Note: the PDK is modified. The flow below ran on ASAP7 with modified .lib files, in which the cells' delays, pin capacitances and power were randomly rescaled. The results are therefore not those of the original ASAP7. The other PDK files (.lef, .gds, wire RC) are unchanged.

$ cat config.mk
export PLATFORM = asap7
export DESIGN_NAME = mmu_systolic_4x4_flat
export DESIGN_NICKNAME = d
export VERILOG_FILES = /design/src/rtl/mmu_systolic_4x4_if.sv /design/src/rtl/mmu_systolic_4x4.sv /design/src/flat_wrapper.sv
export SDC_FILE = /design/constraint.sdc
export NUM_CORES = 2
export LEC_CHECK = 0
export BUFFER_PORTS_ARGS = -buffer_cell BUFx2_ASAP7_75t_R
export CAP_MARGIN = 20
export CORE_UTILIZATION = 30
export CORNER = WC
export CTS_BUF_LIST = BUFx8_ASAP7_75t_R BUFx16f_ASAP7_75t_R
export CTS_CLUSTER_DIAMETER = 50
export CTS_CLUSTER_SIZE = 25
export DETAILED_ROUTE_END_ITERATION = 12
export PLACE_DENSITY = 0.46
export SYNTH_ARGS = -nofsm -noshare
export SYNTH_HDL_FRONTEND = slang
export SYNTH_SLANG_ARGS = --single-unit
export WC_NLDM_LIB_FILES = /design/modified/asap7sc7p5t_AO_RVT_SS_nldm_211120.lib /design/modified/asap7sc7p5t_INVBUF_RVT_SS_nldm_220122.lib /design/modified/asap7sc7p5t_OA_RVT_SS_nldm_211120.lib /design/modified/asap7sc7p5t_SIMPLE_RVT_SS_nldm_211120.lib /design/modified/asap7sc7p5t_SEQ_RVT_SS_nldm_220123.lib
$ cat constraint.sdc
# times in ps, capacitances in fF
create_clock -name clk -period 1100 [get_ports clk]
set_input_delay 110 -clock clk [delete_from_list [all_inputs] [get_ports clk]]
set_output_delay 110 -clock clk [all_outputs]
set_load 2 [all_outputs]
$ cat src/rtl/mmu_systolic_4x4_if.sv
// Bus interface for the 4x4 weight-stationary systolic MMU.
// The master drives mode, activation and weight words; the slave returns the
// bottom-row column sums.
interface mmu_systolic_4x4_if #(
    parameter int N  = 4,
    parameter int DW = 8,
    parameter int AW = 32
);
    logic            control;   // 1 = weight load, 0 = compute
    logic [N*DW-1:0] data_arr;  // byte i feeds row i
    logic [N*DW-1:0] wt_arr;    // byte j feeds column j of row 0
    logic [N*AW-1:0] acc_out;   // [AW*j+:AW] = column j result

    modport master (output control, output data_arr, output wt_arr, input acc_out);
    modport slave  (input control, input data_arr, input wt_arr, output acc_out);
endinterface

$ cat src/rtl/mmu_systolic_4x4.sv
// Weight-stationary 4x4 systolic matrix-multiply unit.
// Weights shift down row by row in load mode; skewed activations stream in
// from the left in compute mode and partial sums flow down to acc_out.
// Optional feature macro: MMU_SIGNED_EN (signed two's-complement operands,
// products sign-extended before accumulation). Default is unsigned.

module mmu_systolic_4x4_pe #(
    parameter int DW = 8,
    parameter int AW = 32
) (
    input  logic          clk,
    input  logic          rst_n,
    input  logic          ctrl_i,
    input  logic [DW-1:0] w_i,
    input  logic [DW-1:0] d_i,
    input  logic [AW-1:0] p_i,
    output logic [DW-1:0] w_o,
    output logic [DW-1:0] d_o,
    output logic [AW-1:0] p_o
);
    logic [DW-1:0] w_q, w_d;
    logic [DW-1:0] d_q, d_d;
    logic [AW-1:0] p_q, p_d;
    logic [AW-1:0] prod_ext;

`ifdef MMU_SIGNED_EN
    logic signed [2*DW-1:0] prod;
    assign prod     = $signed(d_i) * $signed(w_q);
    assign prod_ext = {{(AW-2*DW){prod[2*DW-1]}}, prod};
`else
    logic [2*DW-1:0] prod;
    assign prod     = d_i * w_q;
    assign prod_ext = {{(AW-2*DW){1'b0}}, prod};
`endif

    // Next state: load shifts weights and flushes the datapath; compute MACs.
    always_comb begin
        w_d = w_q;
        d_d = d_q;
        p_d = p_q;
        if (ctrl_i) begin
            w_d = w_i;
            d_d = '0;
            p_d = '0;
        end else begin
            d_d = d_i;
            p_d = p_i + prod_ext;
        end
    end

    // PE state registers; reset clears weights as well as the datapath.
    always_ff @(posedge clk or negedge rst_n) begin
        if (!rst_n) begin
            w_q <= '0;
            d_q <= '0;
            p_q <= '0;
        end else begin
            w_q <= w_d;
            d_q <= d_d;
            p_q <= p_d;
        end
    end

    assign w_o = w_q;
    assign d_o = d_q;
    assign p_o = p_q;
endmodule

module mmu_systolic_4x4 #(
    parameter int N  = 4,
    parameter int DW = 8,
    parameter int AW = 32
) (
    input logic          clk,
    input logic          rst_n,
    mmu_systolic_4x4_if.slave bus
);
    logic [N-1:0][N-1:0][DW-1:0] w_a;
    logic [N-1:0][N-1:0][DW-1:0] d_a;
    logic [N-1:0][N-1:0][AW-1:0] p_a;

    for (genvar i = 0; i < N; i++) begin : g_row
        for (genvar j = 0; j < N; j++) begin : g_col
            logic [DW-1:0] w_in, d_in;
            logic [AW-1:0] p_in;

            // Weights enter at row 0 and shift down; psums start at 0 on top.
            if (i == 0) begin : g_top
                assign w_in = bus.wt_arr[DW*j +: DW];
                assign p_in = '0;
            end else begin : g_inner
                assign w_in = w_a[i-1][j];
                assign p_in = p_a[i-1][j];
            end

            // Activations enter at column 0 and march right.
            if (j == 0) begin : g_left
                assign d_in = bus.data_arr[DW*i +: DW];
            end else begin : g_mid
                assign d_in = d_a[i][j-1];
            end

            mmu_systolic_4x4_pe #(.DW(DW), .AW(AW)) u_pe (
                .clk    (clk),
                .rst_n  (rst_n),
                .ctrl_i (bus.control),
                .w_i    (w_in),
                .d_i    (d_in),
                .p_i    (p_in),
                .w_o    (w_a[i][j]),
                .d_o    (d_a[i][j]),
                .p_o    (p_a[i][j])
            );
        end
    end

    // Bottom-row psums are the registered column results.
    for (genvar j = 0; j < N; j++) begin : g_out
        assign bus.acc_out[AW*j +: AW] = p_a[N-1][j];
    end

    // Last-row weights and last-column activations have no consumer.
    logic unused_tail;
    always_comb begin
        unused_tail = ^w_a[N-1];
        for (int i = 0; i < N; i++) unused_tail = unused_tail ^ (^d_a[i][N-1]);
    end
endmodule

$ cat src/flat_wrapper.sv
// flat-port wrapper written by rule: the top's interface ports become plain ports
module mmu_systolic_4x4_flat 
#(
    parameter int N  = 4,
    parameter int DW = 8,
    parameter int AW = 32
)
  (clk, rst_n, bus_control, bus_data_arr, bus_wt_arr, bus_acc_out);
  mmu_systolic_4x4_if #(.N(N), .DW(DW), .AW(AW)) bus_i ();
  input logic clk;
  input logic rst_n;
  input wire logic [$bits(bus_i.control)-1:0] bus_control;
  input wire logic [$bits(bus_i.data_arr)-1:0] bus_data_arr;
  input wire logic [$bits(bus_i.wt_arr)-1:0] bus_wt_arr;
  output wire logic [$bits(bus_i.acc_out)-1:0] bus_acc_out;
  assign bus_i.control = bus_control;
  assign bus_i.data_arr = bus_data_arr;
  assign bus_i.wt_arr = bus_wt_arr;
  assign bus_acc_out = bus_i.acc_out;
  mmu_systolic_4x4 #(.N(N), .DW(DW), .AW(AW)) u_core (.clk(clk), .rst_n(rst_n), .bus(bus_i));
endmodule
$ cat asap7_excerpts/config.mk
# From asap7/config.mk (excerpt)
# A value set with ?= is a default, which the design's own settings replace.
export DONT_USE_CELLS          = *x1p*_ASAP7* *xp*_ASAP7*
export DONT_USE_CELLS          += SDF* ICG*
export IO_PLACER_H             ?= M4
export IO_PLACER_V             ?= M5
export MIN_ROUTING_LAYER       ?= M2
export MIN_CLK_ROUTING_LAYER   ?= M4
export MAX_ROUTING_LAYER       ?= M7
$ cat asap7_excerpts/tech.lef
# From asap7/lef/asap7_tech_1x_201209.lef (excerpt)
LAYER M2
  TYPE ROUTING ;
  DIRECTION HORIZONTAL ;
  WIDTH 0.018 ;
  PITCH 0.045 0.036 ;
END M2
LAYER M3
  TYPE ROUTING ;
  DIRECTION VERTICAL ;
  PITCH 0.036 ;
  WIDTH 0.018 ;
END M3
LAYER M4
  TYPE ROUTING ;
  DIRECTION HORIZONTAL ;
  PITCH 0.048 ;
  WIDTH 0.024 ;
END M4
LAYER M5
  TYPE ROUTING ;
  DIRECTION VERTICAL ;
  PITCH 0.048 ;
  WIDTH 0.024 ;
END M5
LAYER M6
  TYPE ROUTING ;
  DIRECTION HORIZONTAL ;
  PITCH 0.064 ;
  WIDTH 0.032 ;
END M6
LAYER M7
  TYPE ROUTING ;
  DIRECTION VERTICAL ;
  PITCH 0.064 ;
  WIDTH 0.032 ;
  TYPE ROUTING ;
  DIRECTION VERTICAL ;
END M7
# From asap7/lef/asap7sc7p5t_28_R_1x_220121a.lef (excerpt)
SITE asap7sc7p5t
  CLASS CORE ;
  SIZE 0.054 BY 0.270 ;
END asap7sc7p5t
$ cat asap7_excerpts/setRC.tcl
# From asap7/setRC.tcl (excerpt)
# Resistance in kohm and capacitance in fF, per um of wire. Final timing uses extracted values instead.
set_layer_rc -layer M2 -resistance 4.62311E-02 -capacitance 1.84542E-01
set_layer_rc -layer M3 -resistance 3.63251E-02 -capacitance 1.53955E-01
set_layer_rc -layer M4 -resistance 2.03083E-02 -capacitance 1.89434E-01
set_layer_rc -layer M5 -resistance 1.93005E-02 -capacitance 1.71593E-01
set_layer_rc -layer M6 -resistance 1.18619E-02 -capacitance 1.76146E-01
set_layer_rc -layer M7 -resistance 1.25311E-02 -capacitance 1.47030E-01
set_wire_rc -signal -resistance 3.23151E-02 -capacitance 1.73323E-01
set_wire_rc -clock -resistance 5.13971E-02 -capacitance 1.44549E-01
$ cat asap7_excerpts/modified/cells.lib
/* modified .lib: these are not the original PDK's values */
/* An excerpt, not the whole library; the values are the modified ones that the flow read. It holds,
   for a selection of cell families, the type with the most total area after synthesis. It also
   covers part of the worst setup path after layout. Some of that path's arcs have their delay
   table, with only the index points near the path's slews and loads. Of an arc's conditions, only
   those that set its delay on the path are kept. Further tables are examples, with their first few
   index points only. All files have the units and conditions of the first. Other cells, attributes
   and tables are omitted. */
/* /design/modified/asap7sc7p5t_AO_RVT_SS_nldm_211120.lib (modified) */
library (asap7sc7p5t_AO_RVT_SS_nldm_211120) {
  delay_model : table_lookup;
  capacitive_load_unit (1,ff);
  leakage_power_unit : "1pW";
  time_unit : "1ps";
  voltage_unit : "1V";
  input_threshold_pct_fall : 50;
  input_threshold_pct_rise : 50;
  nom_voltage : 0.63;
  output_threshold_pct_fall : 50;
  output_threshold_pct_rise : 50;
  slew_lower_threshold_pct_fall : 10;
  slew_lower_threshold_pct_rise : 10;
  slew_upper_threshold_pct_fall : 90;
  slew_upper_threshold_pct_rise : 90;
  lu_table_template (delay_template_7x7_x1) {
    variable_1 : input_net_transition;
    variable_2 : total_output_net_capacitance;
  }
  cell (AO21x1_ASAP7_75t_R) {
    area : 0.08748;
    leakage_power () {
      value : 3781.5;
    }
    pin (Y) {
      direction : output;
      function : "(A1 * A2) + (B)";
      timing () {
        related_pin : "A1";
        timing_sense : positive_unate;
        timing_type : combinational;
        cell_rise (delay_template_7x7_x1) {
          index_1 ("5, 10");
          index_2 ("0.72, 1.44, 2.88");
          values ( \
            "16.926, 20.5277, 27.1635", \
            "17.7921, 21.396, 28.0308" \
          );
        }
      }
    }
    pin (A1) {
      direction : input;
      capacitance : 0.411605;
    }
    pin (A2) {
      direction : input;
      capacitance : 0.422602;
    }
    pin (B) {
      direction : input;
      capacitance : 0.423313;
    }
  }
}
/* /design/modified/asap7sc7p5t_INVBUF_RVT_SS_nldm_220122.lib (modified) */
library (asap7sc7p5t_INVBUF_RVT_SS_nldm_211120) {
  lu_table_template (delay_template_7x7_x1) {
    variable_1 : input_net_transition;
    variable_2 : total_output_net_capacitance;
  }
  cell (BUFx2_ASAP7_75t_R) {
    area : 0.0729;
    leakage_power () {
      value : 2885.43;
    }
    pin (Y) {
      direction : output;
      function : "A";
      timing () {
        related_pin : "A";
        timing_sense : positive_unate;
        timing_type : combinational;
        cell_rise (delay_template_7x7_x1) {
          index_1 ("5, 10, 20");
          index_2 ("1.44, 2.88, 5.76");
          values ( \
            "19.0375, 23.1697, 30.705", \
            "20.5173, 24.668, 32.1257", \
            "23.3197, 27.4329, 34.9751" \
          );
        }
      }
    }
    pin (A) {
      direction : input;
      capacitance : 0.562215;
    }
  }
  cell (INVx1_ASAP7_75t_R) {
    area : 0.04374;
    leakage_power () {
      value : 1414.32;
    }
    pin (Y) {
      direction : output;
      function : "!A";
      timing () {
        related_pin : "A";
        timing_sense : negative_unate;
        timing_type : combinational;
        cell_rise (delay_template_7x7_x1) {
          index_1 ("20, 40");
          index_2 ("0.72, 1.44, 2.88");
          values ( \
            "19.773, 26.0374, 38.1103", \
            "26.218, 34.8741, 47.9775" \
          );
        }
      }
    }
    pin (A) {
      direction : input;
      capacitance : 0.532465;
    }
  }
}
/* /design/modified/asap7sc7p5t_OA_RVT_SS_nldm_211120.lib (modified) */
library (asap7sc7p5t_OA_RVT_SS_nldm_211120) {
  lu_table_template (delay_template_7x7_x1) {
    variable_1 : input_net_transition;
    variable_2 : total_output_net_capacitance;
  }
  cell (OA21x2_ASAP7_75t_R) {
    area : 0.10206;
    leakage_power () {
      value : 3518.91;
    }
    pin (Y) {
      direction : output;
      function : "(A1 * B) + (A2 * B)";
    }
    pin (A1) {
      direction : input;
      capacitance : 0.441184;
    }
    pin (A2) {
      direction : input;
      capacitance : 0.466915;
    }
    pin (B) {
      direction : input;
      capacitance : 0.457183;
    }
  }
  cell (OA22x2_ASAP7_75t_R) {
    area : 0.1458;
    pin (Y) {
      direction : output;
      function : "(A1 * B1) + (A1 * B2) + (A2 * B1) + (A2 * B2)";
      timing () {
        related_pin : "B2";
        timing_sense : positive_unate;
        timing_type : combinational;
        when : "(A1 * !A2 * !B1)";
        cell_fall (delay_template_7x7_x1) {
          index_1 ("80, 160, 320");
          index_2 ("1.44, 2.88");
          values ( \
            "65.1826, 71.3096", \
            "81.7493, 88.2967", \
            "104.024, 111.244" \
          );
        }
      }
    }
    pin (A1) {
      direction : input;
      capacitance : 0.434738;
    }
    pin (A2) {
      direction : input;
      capacitance : 0.467547;
    }
    pin (B1) {
      direction : input;
      capacitance : 0.396245;
    }
    pin (B2) {
      direction : input;
      capacitance : 0.441472;
    }
  }
}
/* /design/modified/asap7sc7p5t_SIMPLE_RVT_SS_nldm_211120.lib (modified) */
library (asap7sc7p5t_SIMPLE_RVT_SS_nldm_211120) {
  lu_table_template (delay_template_7x7_x1) {
    variable_1 : input_net_transition;
    variable_2 : total_output_net_capacitance;
  }
  power_lut_template (power_template_7x7_x1) {
    variable_1 : input_transition_time;
    variable_2 : total_output_net_capacitance;
  }
  cell (AND2x2_ASAP7_75t_R) {
    area : 0.08748;
    leakage_power () {
      value : 3771.63;
    }
    pin (Y) {
      direction : output;
      function : "(A * B)";
      timing () {
        related_pin : "A";
        timing_sense : positive_unate;
        timing_type : combinational;
        cell_rise (delay_template_7x7_x1) {
          index_1 ("5, 10");
          index_2 ("1.44, 2.88");
          values ( \
            "24.6485, 29.5908", \
            "25.8906, 30.8305" \
          );
        }
      }
    }
    pin (A) {
      direction : input;
      capacitance : 0.411696;
    }
    pin (B) {
      direction : input;
      capacitance : 0.451157;
    }
  }
  cell (FAx1_ASAP7_75t_R) {
    area : 0.20412;
    leakage_power () {
      value : 6610.36;
    }
    pin (CON) {
      direction : output;
      function : "(!A * !B) + (!A * !CI) + (!B * !CI)";
      internal_power () {
        related_pin : "CI";
        when : "(!A * B)";
        rise_power (power_template_7x7_x1) {
          index_1 ("5, 10");
          index_2 ("0.72, 1.44");
          values ( \
            "0.259169, 0.260092", \
            "0.257589, 0.259183" \
          );
        }
      }
    }
    pin (SN) {
      direction : output;
      function : "(A * B * !CI) + (A * !B * CI) + (!A * B * CI) + (!A * !B * !CI)";
      timing () {
        related_pin : "B";
        timing_sense : non_unate;
        timing_type : combinational;
        cell_fall (delay_template_7x7_x1) {
          index_1 ("10, 20, 40");
          index_2 ("0.72, 1.44, 2.88, 5.76");
          values ( \
            "42.673, 58.8937, 90.9595, 154.219", \
            "44.5081, 60.861, 93.1736, 156.406", \
            "48.6485, 64.9235, 97.0644, 160.453" \
          );
        }
      }
    }
    pin (A) {
      direction : input;
      capacitance : 1.26106;
    }
    pin (B) {
      direction : input;
      capacitance : 1.37983;
    }
    pin (CI) {
      direction : input;
      capacitance : 1.04707;
    }
  }
  cell (NAND2x1_ASAP7_75t_R) {
    area : 0.08748;
    leakage_power () {
      value : 1376.87;
    }
    pin (Y) {
      direction : output;
      function : "(!A) + (!B)";
      timing () {
        related_pin : "A";
        timing_sense : negative_unate;
        timing_type : combinational;
        cell_rise (delay_template_7x7_x1) {
          index_1 ("5, 10");
          index_2 ("0.72, 1.44, 2.88");
          values ( \
            "13.4356, 17.6959, 26.0369", \
            "14.9114, 19.2082, 27.5839" \
          );
        }
      }
    }
    pin (A) {
      direction : input;
      capacitance : 0.980393;
    }
    pin (B) {
      direction : input;
      capacitance : 0.979911;
    }
  }
  cell (NOR2x1_ASAP7_75t_R) {
    area : 0.08748;
    leakage_power () {
      value : 2989.09;
    }
    pin (Y) {
      direction : output;
      function : "(!A * !B)";
      timing () {
        related_pin : "B";
        timing_sense : negative_unate;
        timing_type : combinational;
        cell_fall (delay_template_7x7_x1) {
          index_1 ("40, 80, 160");
          index_2 ("0.72, 1.44");
          values ( \
            "26.1591, 32.7682", \
            "35.4253, 44.7303", \
            "48.8171, 61.5094" \
          );
        }
      }
    }
    pin (A) {
      direction : input;
      capacitance : 0.977813;
    }
    pin (B) {
      direction : input;
      capacitance : 0.99388;
    }
  }
  cell (OR2x2_ASAP7_75t_R) {
    area : 0.08748;
    leakage_power () {
      value : 5005.88;
    }
    pin (Y) {
      direction : output;
      function : "(A) + (B)";
    }
    pin (A) {
      direction : input;
      capacitance : 0.392618;
    }
    pin (B) {
      direction : input;
      capacitance : 0.404061;
    }
  }
  cell (OR5x1_ASAP7_75t_R) {
    area : 0.11664;
    pin (Y) {
      direction : output;
      function : "(A) + (B) + (C) + (D) + (E)";
      timing () {
        related_pin : "C";
        timing_sense : positive_unate;
        timing_type : combinational;
        cell_fall (delay_template_7x7_x1) {
          index_1 ("20, 40");
          index_2 ("0.72, 1.44");
          values ( \
            "51.1942, 56.352", \
            "53.6647, 58.8379" \
          );
        }
      }
    }
    pin (A) {
      direction : input;
      capacitance : 0.400938;
    }
    pin (B) {
      direction : input;
      capacitance : 0.360833;
    }
    pin (C) {
      direction : input;
      capacitance : 0.359551;
    }
    pin (D) {
      direction : input;
      capacitance : 0.360613;
    }
    pin (E) {
      direction : input;
      capacitance : 0.391486;
    }
  }
  cell (TIEHIx1_ASAP7_75t_R) {
    area : 0.04374;
    leakage_power () {
      value : 1.91848;
    }
    pin (H) {
      direction : output;
      function : "1";
    }
  }
  cell (XNOR2x1_ASAP7_75t_R) {
    area : 0.17496;
    pin (Y) {
      direction : output;
      function : "(A * B) + (!A * !B)";
      timing () {
        related_pin : "B";
        timing_sense : positive_unate;
        timing_type : combinational;
        when : "A";
        cell_fall (delay_template_7x7_x1) {
          index_1 ("20, 40");
          index_2 ("1.44, 2.88");
          values ( \
            "30.2493, 36.1822", \
            "36.019, 41.9534" \
          );
        }
      }
    }
    pin (A) {
      direction : input;
      capacitance : 1.42096;
    }
    pin (B) {
      direction : input;
      capacitance : 1.42996;
    }
  }
  cell (XNOR2x2_ASAP7_75t_R) {
    area : 0.16038;
    leakage_power () {
      value : 4493.55;
    }
    pin (Y) {
      direction : output;
      function : "(A * B) + (!A * !B)";
      internal_power () {
        related_pin : "B";
        when : "!A";
        rise_power (power_template_7x7_x1) {
          index_1 ("5, 10, 20");
          index_2 ("1.44, 2.88");
          values ( \
            "0.470632, 0.477347", \
            "0.466326, 0.472899", \
            "0.462077, 0.468689" \
          );
        }
      }
    }
    pin (A) {
      direction : input;
      capacitance : 0.920235;
    }
    pin (B) {
      direction : input;
      capacitance : 0.875967;
    }
  }
}
/* /design/modified/asap7sc7p5t_SEQ_RVT_SS_nldm_220123.lib (modified) */
library (asap7sc7p5t_SEQ_RVT_SS_nldm_220123) {
  lu_table_template (delay_template_7x7) {
    variable_1 : input_net_transition;
    variable_2 : total_output_net_capacitance;
  }
  power_lut_template (passive_power_template_7x1) {
    variable_1 : input_transition_time;
  }
  cell (DFFASRHQNx1_ASAP7_75t_R) {
    area : 0.37908;
    leakage_power () {
      value : 7368.08;
    }
    pin (QN) {
      direction : output;
      function : "IQN";
      timing () {
        related_pin : "CLK";
        timing_sense : non_unate;
        timing_type : rising_edge;
        cell_rise (delay_template_7x7) {
          index_1 ("5, 10, 20");
          index_2 ("2.88, 5.76, 11.52, 23.04");
          values ( \
            "99.9351, 122.919, 162.876, 239.35", \
            "101.844, 124.827, 164.787, 241.263", \
            "105.683, 128.667, 168.622, 245.1" \
          );
        }
      }
    }
    pin (CLK) {
      direction : input;
      capacitance : 0.399263;
      internal_power () {
        when : "(!D * !RESETN * !SETN * !QN)";
        rise_power (passive_power_template_7x1) {
          index_1 ("5, 10, 20");
          values ( \
            "0.333261, 0.330793, 0.326883" \
          );
        }
      }
    }
    pin (D) {
      direction : input;
      capacitance : 0.485586;
    }
    pin (RESETN) {
      direction : input;
      capacitance : 0.647703;
    }
    pin (SETN) {
      direction : input;
      capacitance : 0.944297;
    }
    ff (IQN,IQNN) {
      clear : "!SETN";
      clocked_on : "CLK";
      next_state : "!D";
      preset : "!RESETN";
    }
  }
}
Results with the modified .lib:
# ---- Word level (Yosys, flattened, before mapping)
# Index checks and enable logic that the tools add are counted.
dict set report totals {
  register_bits 736
  elab_cells 100
  inputBits 67
  output_inout_bits 128
}
dict set report op_classes {
  n_mul 16
  n_addsub 12
  muxes 28
}
# cell count
set ops {}
lappend ops {{$add 32x16->32} 12}
lappend ops {{$mux 32} 12}
lappend ops {{$mul 8x8->16} 16}
lappend ops {{$mux 8} 12}
lappend ops {{$mux 16} 4}

# ---- Depth between registers and ports, before layout
dict set report logic_depth {
  word_depth 3
  mapped_depth 21
  ltp_nobuf 20
}

# ---- Hierarchy
# From an unflattened synthesis, not the netlist that was laid out.
dict set report unflattened {
  hier_cells 9366
  area_unflattened_um2 1151.630
}
# mod area_per_inst_um2 cells_per_inst instances seq_area_each_um2
set by_module_without_submodules {}
lappend by_module_without_submodules {{mmu_systolic_4x4_pe at u_core.g_row[2].g_col[0].u_pe ...} 72.740 597 7 18.196}
lappend by_module_without_submodules {{mmu_systolic_4x4_pe at u_core.g_row[0].g_col[0].u_pe ...} 69.124 557 4 18.196}
lappend by_module_without_submodules {{mmu_systolic_4x4_pe at u_core.g_row[1].g_col[1].u_pe ...} 74.066 599 2 18.196}
lappend by_module_without_submodules {{mmu_systolic_4x4_pe at u_core.g_row[0].g_col[1].u_pe} 74.825 605 1 18.196}
lappend by_module_without_submodules {{mmu_systolic_4x4_pe at u_core.g_row[1].g_col[3].u_pe} 71.544 577 1 18.196}
lappend by_module_without_submodules {{mmu_systolic_4x4_pe at u_core.g_row[3].g_col[3].u_pe} 71.413 578 1 18.196}
lappend by_module_without_submodules {mmu_systolic_4x4 0.044 1 1 0.000}

# ---- Least setup slack after synthesis
# OpenSTA, ideal clock, no wires.
dict set report synth_timing {
  path_kind {register to register}
  from {register u_core.g_row[3].g_col[0].u_pe.d_q[7]}
  to {register u_core.g_row[3].g_col[1].u_pe.p_q[18]}
  arrival_ps 925.0
  setup_time_ps 37.9
  setup_slack_ps 137.1
  required_time_ps 1062.1
  path_stages_with_launch 19
  n_path_buf 2
  period_less_slack_ps 962.9
  cell_sequence {DFFASRHQNx1 > BUFx2 > BUFx2 > NOR2x1 > FAx1 > INVx1 > FAx1 > INVx1 > FAx1 > INVx1 > FAx1 > OA22x2 > OA221x2 > OA33x2 > OA211x2 > OR5x1 > OA21x2 > XNOR2x1 > NOR2x2}
}
dict set report synth_via {
  elab_chain_len 3
}
# item line_no
set synth_lines {}
lappend synth_lines {{start, declared} mmu_systolic_4x4.sv:22} ;# logic [DW-1:0] d_q, d_d;
lappend synth_lines {{start signal, assigned} mmu_systolic_4x4.sv:55} ;# d_q <= '0;
lappend synth_lines {{start signal, assigned} mmu_systolic_4x4.sv:59} ;# d_q <= d_d;
lappend synth_lines {{$mul 8x8->16} mmu_systolic_4x4.sv:32} ;# assign prod = d_i * w_q;
lappend synth_lines {{$add 32x16->32} mmu_systolic_4x4.sv:47} ;# p_d = p_i + prod_ext;
lappend synth_lines {{$mux 32} mmu_systolic_4x4.sv:41} ;# if (ctrl_i) begin
lappend synth_lines {{named net u_core.g_row[3].g_col[1].u_pe.p_d[18]} mmu_systolic_4x4.sv:23} ;# logic [AW-1:0] p_q, p_d;
lappend synth_lines {{end signal, assigned} mmu_systolic_4x4.sv:60} ;# p_q <= p_d;
lappend synth_lines {{end, declared} mmu_systolic_4x4.sv:23}
# The timed path passes the listed nets, and every way through them passes these cells.
# A chain may end at the register's enable or synchronous reset.

# ---- Final worst setup path
dict set report layout_timing {
  from {register u_core.g_row[3].g_col[0].u_pe.d_q[4]}
  to {register u_core.g_row[3].g_col[1].u_pe.p_q[18]}
}
# The elaborated chain is that of the path after synthesis.

# ---- The excerpt's cells in the synthesized netlist
# cell_type count total_area_um2
set synth_cells_by_type {}
lappend synth_cells_by_type {DFFASRHQNx1 512 194.089}
lappend synth_cells_by_type {FAx1 708 144.517}
lappend synth_cells_by_type {XNOR2x2 457 73.294}
lappend synth_cells_by_type {NOR2x1 806 70.509}
lappend synth_cells_by_type {INVx1 1145 50.082}
lappend synth_cells_by_type {BUFx2 611 44.542}
lappend synth_cells_by_type {AND2x2 487 42.603}
lappend synth_cells_by_type {OR2x2 337 29.481}
lappend synth_cells_by_type {NAND2x1 252 22.045}
lappend synth_cells_by_type {OA21x2 169 17.248}
lappend synth_cells_by_type {AO21x1 152 13.297}
lappend synth_cells_by_type {OA22x2 41 5.978}
lappend synth_cells_by_type {OR5x1 8 0.933}
lappend synth_cells_by_type {XNOR2x1 2 0.350}
lappend synth_cells_by_type {TIEHIx1 1 0.044}
lappend synth_cells_by_type {{types not in the excerpt (28)} 1091 139.370}
lappend synth_cells_by_type {{all cells} 6779 848.381}

# ---- Cell delays on the worst setup path of the routed design
# With extracted wires. A load is pins plus wire; the timer also models wire resistance, so a delay can differ from the table's value at that load.
dict set report layout_path_start {
  path_kind {register to register}
  launch_clock_arrival_ps 91.2
}
# cell_type arc edge_in_out input_wire_delay_ps in_slew_ps output_load_fF cell_delay_ps t_out_ps
set layout_arcs {}
lappend layout_arcs {DFFASRHQNx1 {CLK to QN} {rise to rise} 0.0 20.0 8.56 147.4 238.6}
lappend layout_arcs {NOR2x1 {B to Y} {rise to fall} 0.9 148.5 1.40 58.3 297.9}
lappend layout_arcs {FAx1 {A to SN} {fall to fall} 0.1 59.7 0.87 55.5 353.5}
lappend layout_arcs {INVx1 {A to Y} {fall to rise} 0.1 35.7 1.49 33.4 387.0}
lappend layout_arcs {FAx1 {B to SN} {rise to fall} 0.1 39.8 0.78 49.9 436.9}
lappend layout_arcs {INVx1 {A to Y} {fall to rise} 0.1 32.3 1.48 31.8 468.8}
lappend layout_arcs {FAx1 {B to SN} {rise to fall} 0.1 38.6 0.95 53.4 522.3}
lappend layout_arcs {INVx1 {A to Y} {fall to rise} 0.2 38.2 1.44 34.0 556.5}
lappend layout_arcs {FAx1 {B to SN} {rise to fall} 0.0 39.7 5.62 152.0 708.5}
lappend layout_arcs {OA22x2 {B2 to Y} {fall to fall} 1.0 128.3 0.80 72.3 781.8}
lappend layout_arcs {OA221x2 {C to Y} {fall to fall} 0.1 20.5 2.50 49.5 831.4}
lappend layout_arcs {OA33x2 {B1 to Y} {fall to fall} 0.2 31.2 1.29 65.9 897.5}
lappend layout_arcs {OA211x2 {B to Y} {fall to fall} 0.1 28.8 1.74 65.7 963.3}
lappend layout_arcs {OR5x1 {C to Y} {fall to fall} 0.2 27.4 0.51 50.6 1014.1}
lappend layout_arcs {OA21x2 {B to Y} {fall to fall} 0.0 17.0 2.98 35.9 1050.0}
lappend layout_arcs {XNOR2x1 {B to Y} {fall to fall} 0.4 28.7 2.13 35.5 1085.9}
lappend layout_arcs {NOR2x2 {B to Y} {fall to rise} 0.2 30.7 0.55 19.5 1105.6}
dict set report layout_capture {
  arrival_ps 1105.6
  required_time_ps 1159.8
  setup_slack_ps 54.2
}

Results with the modified .lib:
==> results.md <==
* Crit Path Class: register to register
* Slew @ Worst Pin at 241 ps
* Post-Syn Instances at a little under 7,000
* Area leader, netlist: DFFASRHQNx1
* GP Congestion at about 0.56
* CP startpoint kind: register
* Slew margin rel. at 0.248
* Vias per cell at roughly 6.5
* TritonRoute pass-1 iters at 4
* Commonest non-fill, non-tap cell in the layout: INVx1
* Worst endpoint required time at ~1200 ps
* DR WL M3 at approximately 7600 um
* Post-DR wirelength/cell at 2.11 um
* WHS at between 20 and 30 ps
* Core Rows at a little under 200
* M4 WL at about 730 um
* FF+latch count, synth at around 510
* Crit end category: register
* Clock Pin Slew Worst Setup and Hold Paths at 21 ps
* Fin crit share at 0.951
* Status: complete, no violations
* Dpl hpwl at around 13,000 um
* Largest net degree at the start of global routing at roughly 110
* Area grow syn2layout at 3.00%
* Maxcap violations at 0
* Grt ovf at 0
* Power density cells at roughly 4200 nW/um2
* Pwr Total at 3.69 mW
* Die footprint at approximately 3000 um2
* # Post-CTS Setup Buffers at 0
* Post-CTS sizing at 0
* Vias at 49,700
* CTS tree: done
* Vias in the first global route at 47,700
* Wire length on M2 at approximately 7500 um
* Asr flop ratio synth at 1.00
* Port bufs at between 100 and 150
* Setup violators final at 0
* Pins over their slew limit at 0
* Post-route ant nets at 0
* Synthesized area per cell at 0.125 um2
* TritonCTS Buffers at 24
* NumNets Final at 7,790
* Skew final at about 10 ps
* First-pass GRT wire length at 25,900 um
* Share of the synthesized area in the top cell type at 0.229
* Yosys cell types at 43
* Fmax at around 0.96 GHz
* Critical path data arrival time at 1106 ps
* Worst min path class: input port to async pin
* Commonest cells after routing, fill and taps aside: 1,144 x INVx1, 806 x NOR2x1, 708 x FAx1
* N_diodes at 0
* Hold Vio Cnt, Final at 0
* Final worst slack at 54.2 ps
* Pre-CTS setup slack at 53.3 ps
* Synthesized cell area at 848 um2
* I/O pins at 195
* Fillers at 13,500
* Gr usage total at 0.0639
* Chip width at 55.2 um
* Post-synth top flop: DFFASRHQNx1
* Final min period at roughly 1000 ps
* Leakage power at 16,700 nW
* Routed WL at roughly 16,000 um
* Num Clock Sinks at roughly 510
* Finished Cell Area at between 800 and 900 um2
* Yosys warns at 1
* Starting Density at 0.302
* CTS H-tree depth at 1
* Die H at approximately 55 um
* Share of cells above drive strength 1 at 0.330
* DP Area at 865 um2
* RSZ-0062 raised after global routing: false
* TNS Setup at 0 ps
* Sequential share of the synthesized area at 0.229
* Max Root-Sink Buffers at 3
* DRC at 0
* Core ar. at about 2800 um2
* Clock Tree Root: BUFx16f
* Synth top area cells: DFFASRHQNx1 23%, FAx1 17%, XNOR2x2 8.6%
* Worst VDD drop at between 2000 and 2500 uV
* Maximum fanout along the worst path at 9
* Number of DRC violations after detailed-routing iteration 0 at between 1,000 and 1,500
* Clock Latency Late Sink at 94 ps
-- path summary, 6_finish.rpt --
path	start	end	slack, ps	depth (start not counted)
min reg2reg	u_core.g_row[1].g_col[2].u_pe.w_o[4]	u_core.g_row[1].g_col[2].u_pe.w_o[4]	90	1
max reg2reg	u_core.g_row[3].g_col[0].u_pe.d_o[4]	u_core.g_row[3].g_col[1].u_pe.p_o[18]	54	16
max in group asynchronous	rst_n	u_core.g_row[3].g_col[3].u_pe.p_o[6]	805	4
max	u_core.g_row[3].g_col[0].u_pe.d_o[4]	u_core.g_row[3].g_col[1].u_pe.p_o[18]	54	16
min	rst_n	u_core.g_row[0].g_col[0].u_pe.p_o[1]	25	2
min in group clk	bus_wt_arr[14]	u_core.g_row[0].g_col[1].u_pe.w_o[6]	27	2
-- synthesized netlist by cell type, types with 13 or more instances --
cell type,number
AND3x1,111
OA221x2,19
DFFASRHQNx1,512
MAJx2,193
XNOR2x2,457
OR4x1,43
OA211x2,61
NOR2x1,806
NAND2x1,252
XOR2x2,238
AOI211x1,17
BUFx2,611
AO22x1,35
OR2x2,337
INVx1,1145
AOI21x1,62
AND4x1,13
OA21x2,169
OR3x1,155
FAx1,708
AND2x2,487
AO21x1,152
OAI21x1,44
OA22x2,41
AO32x1,19
AO221x1,19
-- metrics by stage --
step,util,std cells
global placement,0.308,7578
finish,0.311,7605
CTS,0.311,7605
global route,0.311,7605
detailed placement,0.308,7578
floorplan,-,7341
-- state kept, by name, indices dropped and copies added, names as in the netlist --
name	cells
u_core.g_row.g_col.u_pe.w_o	128
u_core.g_row.g_col.u_pe.p_o	288
u_core.g_row.g_col.u_pe.d_o	96
-- cells by family after synthesis --
kind of cell / share of synthesized area
adders and majority gates: 0.200
and+or+nand+nor: 0.233
other: 0.000103
xor gates and xnor gates: 0.132
AOI/OAI and AO/OA: 0.0946
DFF: 0.229
buffers and inverters: 0.112
-- what timing repair did --
action,4_1_cts,5_1_grt
setup endpoints to repair,0,0
endpoints found under the hold margin,3,0
hold buffers,1,0
-- layout make-up --
type                            count  area (um2)  share of cell area
Clock buffer                       25        8.02             0.00918
Multi-Input combinational cell   4508         559               0.640
Clock inverter                      1       0.350            0.000400
Tap cell                          590        17.2              0.0197
Sequential cell                   512         194               0.222
Inverter                         1145        50.1              0.0574
Timing Repair Buffer              260        19.9              0.0228
Tie cell                          564        24.7              0.0282
-- power breakdown --
group	internal [mW]	switching [mW]	total (mW)
Sequential	0.683	0.0730	0.758
Combinational	1.66	0.973	2.65
Clock	0.139	0.140	0.280
Total	2.49	1.19	3.69
-- worst max-delay path, cell delays in order (launching register included) --
cell	delay (ps)
DFFASRHQNx1	147
NOR2x1	58
FAx1	56
INVx1	33
FAx1	50
INVx1	32
FAx1	53
INVx1	34
FAx1	152
OA22x2	72
OA221x2	50
OA33x2	66
OA211x2	66
OR5x1	51
OA21x2	36
XNOR2x1	36
NOR2x2	20
-- per-layer routing --
layer | part of all wire | GRT usage
M3 | 0.47 | 0.123
M4 | 0.046 | 0.00863
M6 | 0 | 0
M2 | 0.47 | 0.174
M5 | 0.015 | 0.00631
M7 | 0 | 0
(Power assumes the default switching activity.)
